**config.mk**
```make
export PLATFORM = asap7
export DESIGN_NAME = beaver32rv_mc
export DESIGN_NICKNAME = d
export VERILOG_FILES = /design/src/rtl/beaver32rv_mc.sv
export SDC_FILE = /design/constraint.sdc
export NUM_CORES = 2
export LEC_CHECK = 0
export BUFFER_PORTS_ARGS = -buffer_cell BUFx2_ASAP7_75t_R
export CAP_MARGIN = 25
export CELL_PAD_IN_SITES_DETAIL_PLACEMENT = 1
export CELL_PAD_IN_SITES_GLOBAL_PLACEMENT = 2
export CORE_AREA = 1 1 44.5 66.4
export CORNER = WC
export CTS_BUF_LIST = BUFx8_ASAP7_75t_R
export DETAILED_ROUTE_END_ITERATION = 7
export DIE_AREA = 0 0 45.5 67.4
export MAX_ROUTING_LAYER = M5
export PLACE_DENSITY = 0.95
export REMOVE_ABC_BUFFERS = 1
export SYNTH_ARGS = -nofsm -noshare
export SYNTH_HDL_FRONTEND = slang
export SYNTH_SLANG_ARGS = --single-unit
```
**constraint.sdc**
```tcl
# times in ps, capacitances in fF
create_clock -name clk -period 1300 [get_ports clk]
set_input_delay 325 -clock clk [delete_from_list [all_inputs] [get_ports clk]]
set_output_delay 325 -clock clk [all_outputs]
set_load 2 [all_outputs]
```
**src/rtl/beaver32rv_mc.sv**
```systemverilog
`timescale 1ns/1ps
// beaver32rv_mc: multi-cycle RV32I core with a single unified memory port.
// Sequence is FETCH -> DECODE -> EXECUTE -> (MEM) -> WB, with HALT as the
// absorbing state for traps, ECALL/EBREAK and misaligned control transfers.
// Optional build macro: BEAVER32RV_PERF_COUNTERS_EN adds 64-bit cycle and
// retired-instruction counters.
//
// Memory handshake: a transfer starts when mem_req_o is high and completes
// in the first cycle where mem_ready_i is also high. mem_addr_o, mem_we_o
// and mem_wdata_o are held stable from the rise of mem_req_o until that
// cycle; mem_req_o drops in the cycle after. mem_ready_i without mem_req_o
// has no effect.
module beaver32rv_mc #(
  parameter logic [31:0] RESET_VECTOR = 32'h0000_0000,
  parameter int          ADDR_WIDTH   = 32,
  parameter int          NUM_REGS     = 32
) (
  input  logic                  clk,
  input  logic                  rst,
  output logic                  mem_req_o,
  output logic                  mem_we_o,
  output logic [ADDR_WIDTH-1:0] mem_addr_o,
  output logic [31:0]           mem_wdata_o,
  input  logic [31:0]           mem_rdata_i,
  input  logic                  mem_ready_i,
  output logic [31:0]           pc_o,
  output logic                  retire_o,
  output logic                  halted_o,
  output logic [2:0]            state_o
`ifdef BEAVER32RV_PERF_COUNTERS_EN
  ,
  output logic [63:0]           cycle_count_o,
  output logic [63:0]           instret_count_o
`endif
);

  localparam int         RIDX_W = $clog2(NUM_REGS);
  localparam logic [5:0] NREG   = 6'(NUM_REGS);

  localparam logic [6:0] OP_LUI    = 7'b0110111;
  localparam logic [6:0] OP_AUIPC  = 7'b0010111;
  localparam logic [6:0] OP_JAL    = 7'b1101111;
  localparam logic [6:0] OP_JALR   = 7'b1100111;
  localparam logic [6:0] OP_BRANCH = 7'b1100011;
  localparam logic [6:0] OP_LOAD   = 7'b0000011;
  localparam logic [6:0] OP_STORE  = 7'b0100011;
  localparam logic [6:0] OP_IMM    = 7'b0010011;
  localparam logic [6:0] OP_REG    = 7'b0110011;

  typedef enum logic [2:0] {
    S_FETCH, S_DECODE, S_EXECUTE, S_MEM, S_WB, S_HALT
  } state_t;

  state_t      state_q, state_d;
  logic        hold_q;  // set while in reset, keeps the first fetch quiet
  logic [31:0] pc_q, ir_q, a_q, b_q, imm_q, res_q, npc_q;
  logic [31:0] rf_q [NUM_REGS];

  // Instruction fields
  logic [6:0] opcode, funct7;
  logic [4:0] rd, rs1, rs2;
  logic [2:0] funct3;
  assign opcode = ir_q[6:0];
  assign rd     = ir_q[11:7];
  assign funct3 = ir_q[14:12];
  assign rs1    = ir_q[19:15];
  assign rs2    = ir_q[24:20];
  assign funct7 = ir_q[31:25];

  // Decode: legality, register usage and immediate selection
  logic        legal, use_rd, use_rs1, use_rs2, dec_trap;
  logic [31:0] dec_imm;
  always_comb begin
    legal   = 1'b0;
    use_rd  = 1'b0;
    use_rs1 = 1'b0;
    use_rs2 = 1'b0;
    dec_imm = '0;
    case (opcode)
      OP_LUI, OP_AUIPC: begin
        legal = 1'b1; use_rd = 1'b1; dec_imm = {ir_q[31:12], 12'b0};
      end
      OP_JAL: begin
        legal = 1'b1; use_rd = 1'b1;
        dec_imm = {{11{ir_q[31]}}, ir_q[31], ir_q[19:12], ir_q[20], ir_q[30:21], 1'b0};
      end
      OP_JALR: begin
        legal = (funct3 == 3'b000); use_rd = 1'b1; use_rs1 = 1'b1;
        dec_imm = {{20{ir_q[31]}}, ir_q[31:20]};
      end
      OP_BRANCH: begin
        legal = (funct3 != 3'b010) && (funct3 != 3'b011);
        use_rs1 = 1'b1; use_rs2 = 1'b1;
        dec_imm = {{19{ir_q[31]}}, ir_q[31], ir_q[7], ir_q[30:25], ir_q[11:8], 1'b0};
      end
      OP_LOAD: begin
        legal = (funct3 == 3'b010); use_rd = 1'b1; use_rs1 = 1'b1;
        dec_imm = {{20{ir_q[31]}}, ir_q[31:20]};
      end
      OP_STORE: begin
        legal = (funct3 == 3'b010); use_rs1 = 1'b1; use_rs2 = 1'b1;
        dec_imm = {{20{ir_q[31]}}, ir_q[31:25], ir_q[11:7]};
      end
      OP_IMM: begin
        if (funct3 == 3'b001)      legal = (funct7 == 7'b0000000);
        else if (funct3 == 3'b101) legal = (funct7 == 7'b0000000) || (funct7 == 7'b0100000);
        else                       legal = 1'b1;
        use_rd = 1'b1; use_rs1 = 1'b1;
        dec_imm = {{20{ir_q[31]}}, ir_q[31:20]};
      end
      OP_REG: begin
        legal = (funct7 == 7'b0000000) ||
                ((funct7 == 7'b0100000) && ((funct3 == 3'b000) || (funct3 == 3'b101)));
        use_rd = 1'b1; use_rs1 = 1'b1; use_rs2 = 1'b1;
      end
      default: legal = 1'b0;  // includes ECALL/EBREAK and every SYSTEM op
    endcase
    dec_trap = !legal ||
               (use_rd  && ({1'b0, rd}  >= NREG)) ||
               (use_rs1 && ({1'b0, rs1} >= NREG)) ||
               (use_rs2 && ({1'b0, rs2} >= NREG));
  end

  // Execute: ALU, branch resolution and next-PC selection
  logic [31:0] op_b, alu, exec_res, target, exec_npc;
  logic        taken, redirect, exec_trap;
  always_comb begin
    op_b = ((opcode == OP_REG) || (opcode == OP_BRANCH)) ? b_q : imm_q;
    case (funct3)
      3'b000:  alu = ((opcode == OP_REG) && ir_q[30]) ? a_q - op_b : a_q + op_b;
      3'b001:  alu = a_q << op_b[4:0];
      3'b010:  alu = {31'b0, $signed(a_q) < $signed(op_b)};
      3'b011:  alu = {31'b0, a_q < op_b};
      3'b100:  alu = a_q ^ op_b;
      3'b101:  alu = ir_q[30] ? $unsigned($signed(a_q) >>> op_b[4:0]) : a_q >> op_b[4:0];
      3'b110:  alu = a_q | op_b;
      default: alu = a_q & op_b;
    endcase
    case (funct3)
      3'b000:  taken = (a_q == b_q);
      3'b001:  taken = (a_q != b_q);
      3'b100:  taken = $signed(a_q) <  $signed(b_q);
      3'b101:  taken = $signed(a_q) >= $signed(b_q);
      3'b110:  taken = a_q <  b_q;
      default: taken = a_q >= b_q;
    endcase
    case (opcode)
      OP_LUI:            exec_res = imm_q;
      OP_AUIPC:          exec_res = pc_q + imm_q;
      OP_JAL, OP_JALR:   exec_res = pc_q + 32'd4;
      OP_LOAD, OP_STORE: exec_res = a_q + imm_q;
      default:           exec_res = alu;
    endcase
    target    = (opcode == OP_JALR) ? ((a_q + imm_q) & 32'hFFFF_FFFE) : pc_q + imm_q;
    redirect  = (opcode == OP_JAL) || (opcode == OP_JALR) || ((opcode == OP_BRANCH) && taken);
    exec_npc  = redirect ? target : pc_q + 32'd4;
    exec_trap = redirect && target[1];
  end

  // FSM next state and memory port drive
  always_comb begin
    state_d     = state_q;
    mem_req_o   = 1'b0;
    mem_we_o    = 1'b0;
    mem_addr_o  = '0;
    mem_wdata_o = '0;
    case (state_q)
      S_FETCH: if (!hold_q) begin
        mem_req_o  = 1'b1;
        mem_addr_o = {pc_q[ADDR_WIDTH-1:2], 2'b00};
        if (mem_ready_i) state_d = S_DECODE;
      end
      S_DECODE:  state_d = dec_trap ? S_HALT : S_EXECUTE;
      S_EXECUTE: begin
        if (exec_trap)                                     state_d = S_HALT;
        else if ((opcode == OP_LOAD) || (opcode == OP_STORE)) state_d = S_MEM;
        else                                               state_d = S_WB;
      end
      S_MEM: begin
        mem_req_o   = 1'b1;
        mem_we_o    = (opcode == OP_STORE);
        mem_addr_o  = {res_q[ADDR_WIDTH-1:2], 2'b00};
        mem_wdata_o = (opcode == OP_STORE) ? b_q : 32'd0;
        if (mem_ready_i) state_d = S_WB;
      end
      S_WB:    state_d = S_FETCH;
      default: state_d = S_HALT;
    endcase
  end

  assign pc_o     = pc_q;
  assign retire_o = (state_q == S_WB);
  assign halted_o = (state_q == S_HALT);
  assign state_o  = state_q;

  // State register and reset hold flag
  always_ff @(posedge clk) begin
    if (!rst) begin
      state_q <= S_FETCH;
      hold_q  <= 1'b1;
    end else begin
      state_q <= state_d;
      hold_q  <= 1'b0;
    end
  end

  // Datapath registers and register file
  always_ff @(posedge clk) begin
    if (!rst) begin
      pc_q  <= RESET_VECTOR;
      ir_q  <= '0;
      a_q   <= '0;
      b_q   <= '0;
      imm_q <= '0;
      res_q <= '0;
      npc_q <= '0;
      for (int i = 0; i < NUM_REGS; i++) rf_q[i] <= '0;
    end else begin
      case (state_q)
        S_FETCH: if (!hold_q && mem_ready_i) ir_q <= mem_rdata_i;
        S_DECODE: begin
          a_q   <= rf_q[rs1[RIDX_W-1:0]];
          b_q   <= rf_q[rs2[RIDX_W-1:0]];
          imm_q <= dec_imm;
        end
        S_EXECUTE: begin
          res_q <= exec_res;
          npc_q <= exec_npc;
        end
        S_MEM: if (mem_ready_i && (opcode == OP_LOAD)) res_q <= mem_rdata_i;
        S_WB: begin
          if ((opcode != OP_BRANCH) && (opcode != OP_STORE) && (rd != 5'd0))
            rf_q[rd[RIDX_W-1:0]] <= res_q;
          pc_q <= npc_q;
        end
        default: ;
      endcase
    end
  end

`ifdef BEAVER32RV_PERF_COUNTERS_EN
  logic [63:0] cycle_q, instret_q;
  // Free-running cycle counter and retired-instruction counter
  always_ff @(posedge clk) begin
    if (!rst) begin
      cycle_q   <= '0;
      instret_q <= '0;
    end else begin
      cycle_q <= cycle_q + 64'd1;
      if (retire_o) instret_q <= instret_q + 64'd1;
    end
  end
  assign cycle_count_o   = cycle_q;
  assign instret_count_o = instret_q;
`endif

endmodule

```
==> results.ini <==
[status]
status=finished, violations left
violations=slew limit

[pwr]
p_leak_nw=18300
power.density_nw_per_um2=3140
vdd_drop_max_uv=2680

[worst_setup_path]
crit_fanout=40
end_kind=output pin
worstPathArrival_ps=884
reg2reg_slack_ps=153
crit_path_start_kind=flop
reg2regPathDepth=13
r2r_start=ir_q[1]$_SDFFE_PN0P_
required_ps=975
slowest_delay_ps=124
path_class=flop to output pin
timing.rr.end=res_q[25]$_SDFFE_PN0P_
worst_path_max_delay_cell=OR2x2
crit_chain=OR2x2 -> OR3x1 -> OR3x1 -> OR2x2 -> BUFx2 -> NOR2x1 -> BUFx2

[sta]
hold_slack_ps=90.0
finalHoldViolCount=0
setup_slack_ps=91.1
max_freq_mhz=827
setup_violations=0
slew_headroom_pct=-3.20
rsz0062_at_grt=no
timing.final.crit_period_ps=1209
timing_worst_slew_pin_value_ps=330
post-route-period-util_pct=93.0
report.final.slew_viol_count=29
skew_ps=18.8

[placed_design]
port_buffers=135
post_dp_cell_area_um2=1250
place.gp.congestion=0.910
dpl_worst_slack_ps=201
dp_hpwl_um=34700

[floorplan]
ios=138
rows=241
die_h_um=67.4
die_w_um=45.5
initial_utilization_pct=45.8
die_area_um2=3070
core_um2=2830

[global_route]
gr-usage-all-layers_pct=24.7
grt_pass1_wl_um=69500
grt_max_degree=94
grt_overflow=0
first_global_vias=101000

[synthesis]
yosysWarnings=1
synthesis.area_um2=1300
seq_area_frac_synth_pct=27.5
ys_async_sr_fraction_pct=0
synth_top_area_share_pct=27.5
syn_area_per_cell_um2=0.116
yosysUniqueCellTypes=43
synth.top_cells.by_area=DFFHQNx1 27%, OA211x2 11%, OR3x1 8.6%, BUFx2 7.8%, OAI21x1 7.4%
syn-instance-count=11100
synth_top_cell_by_area=DFFHQNx1
yosys_most_used_dff=DFFHQNx1
ys_seq_elements=1220

[min_path]
min_to=npc_q[2]$_SDFFE_PN0P_
hold_path_class=flop to flop
hold_depth=1
hold_path_startpoint=npc_q[2]$_SDFFE_PN0P_

[detailed_routing]
via_per_inst=10.3
avgRoutedWirePerCell_um=4.62
drt_iter0_drc=3107
wirelength_um=51100
drt_first_pass_iters=6
drc=0
num_vias=114000
ant_nets=0

[clock_network]
cts_sinks=1220
cts_hold_buffers=0
clkLatencyLatePin_ps=182
clockRootBuffer=BUFx8
cts.clk_slew.worst_paths_ps=27
cts_setup_buffers=0
cts_tree=done
cts_buffer_depth=4
numCtsBuffers=154
cts_resized=0
h-tree-depth=4

[finish]
design_area_um2=1290
fin_nets=10400
multiInputGateArea_um2=807
synthToLayoutAreaGrowth_pct=-0.709
n_fill_cell=18400
post-route-util_pct=45.5
seqCellArea_um2=356
drive_gt1_share_pct=30.0
antennaDiodeCount=0

[job]
cap_violations=0

==> per-layer routing <==
| layer | vias to the layer above | global-route usage (%) | wire, um |
|---|---|---|---|
| M1 | 37800 | - | - |
| M2 | 63600 | 35.8 | 13700 |
| M3 | 10800 | 42.2 | 26200 |
| M4 | 1944 | 4.14 | 6630 |
| M5 | 0 | 10.0 | 4530 |
| M6 | 0 | - | 0 |
| M7 | - | - | 0 |
==> cells by family after synthesis <==
| logic type | after synthesis | synth area share [%] |
|---|---|---|
| AO/OA/AOI/OAI | 3891 | 34.0 |
| AND/OR/NAND/NOR | 3630 | 24.8 |
| buffers and inverters | 2104 | 10.3 |
| flip-flops | 1220 | 27.5 |
| XOR/XNOR | 208 | 2.58 |
| adder cells (fa/ha/maj) | 82 | 0.847 |
| other | 1 | 0.00338 |
==> report_power, final <==
group	switching, mW	total (mW)	internal, mW
sequential	0.153	1.13	0.971
combinational	1.23	2.18	0.939
clock	0.337	0.732	0.394
==> flip-flops by register name, summed over array words and instances, names as in the netlist <==
signal and flops:
npc_q 32, res_q 32, pc_o 32, a_q 32, hold_q 1, ir_q 32, rf_q 992, state_o 3
b_q 32, imm_q 32
==> cells in the final DEF (no fill, tap or decap), types with 127 or more instances in the layout <==
cell type	n
AND3x1	458
OR2x2	154
XNOR2x2	127
DFFHQNx1	1185
OAI21x1	819
AO21x1	939
NOR2x1	222
OR3x1	1277
BUFx8	191
OA211x2	1232
NAND2x1	1062
BUFx2	343
AND2x2	267
OA21x2	354
INVx1	725
==> critical path: cells and delay by family, from the launching register on <==
family        cells  cell delay (ps)
buf+inv           2              165
flops             1              100
simple gates      5              423
==> per-stage QoR <==
stage | power [mW] | std cells | setup TNS [ps]
2_1_floorplan | 3.30 | 9730 | -1971670
3_3_place_gp | 3.23 | 10800 | 0
3_5_place_dp | 3.25 | 10800 | 0
4_1_cts | 3.95 | 11000 | 0
5_1_grt | 4.08 | 11000 | 0
6_report | 4.04 | 11000 | 0
==> synth_stat cells (55+ instances only) <==
cell type	instances
AND2x2	267
AND3x1	458
AND4x1	55
AO21x1	944
AO221x1	77
AO32x1	58
AOI21x1	90
BUFx2	1392
DFFHQNx1	1220
INVx1	697
MAJx2	79
NAND2x1	1062
NOR2x1	222
OA211x2	1232
OA21x2	354
OAI21x1	819
OAI22x1	103
OR2x2	154
OR3x1	1277
XNOR2x2	127
XOR2x2	80
==> how the worst max path moves through the flow <==
stage	from	end	depth (start not counted)
after detailed placement	ir_q[1]$_SDFFE_PN0P_	res_q[25]$_SDFFE_PN0P_	13
after global routing	ir_q[1]$_SDFFE_PN0P_	mem_wdata_o[12]	7
after global placement	ir_q[1]$_SDFFE_PN0P_	res_q[25]$_SDFFE_PN0P_	13
final	ir_q[1]$_SDFFE_PN0P_	mem_wdata_o[12]	7
after floorplan	ir_q[21]$_SDFFE_PN0P_	b_q[31]$_SDFFE_PN0P_	7
after CTS	ir_q[1]$_SDFFE_PN0P_	mem_wdata_o[12]	7
==> area by class of cell <==
class	instances	area share, %
clock buffers	190	2.58
clock inverters	63	0.248
inverters	697	2.40
multi-input cells	7811	62.7
flip-flops and latches	1220	27.7
well taps	603	1.37
tie cells	2	0.00680
repair buffers	461	2.98
Power figures use the tool's default switching activity.
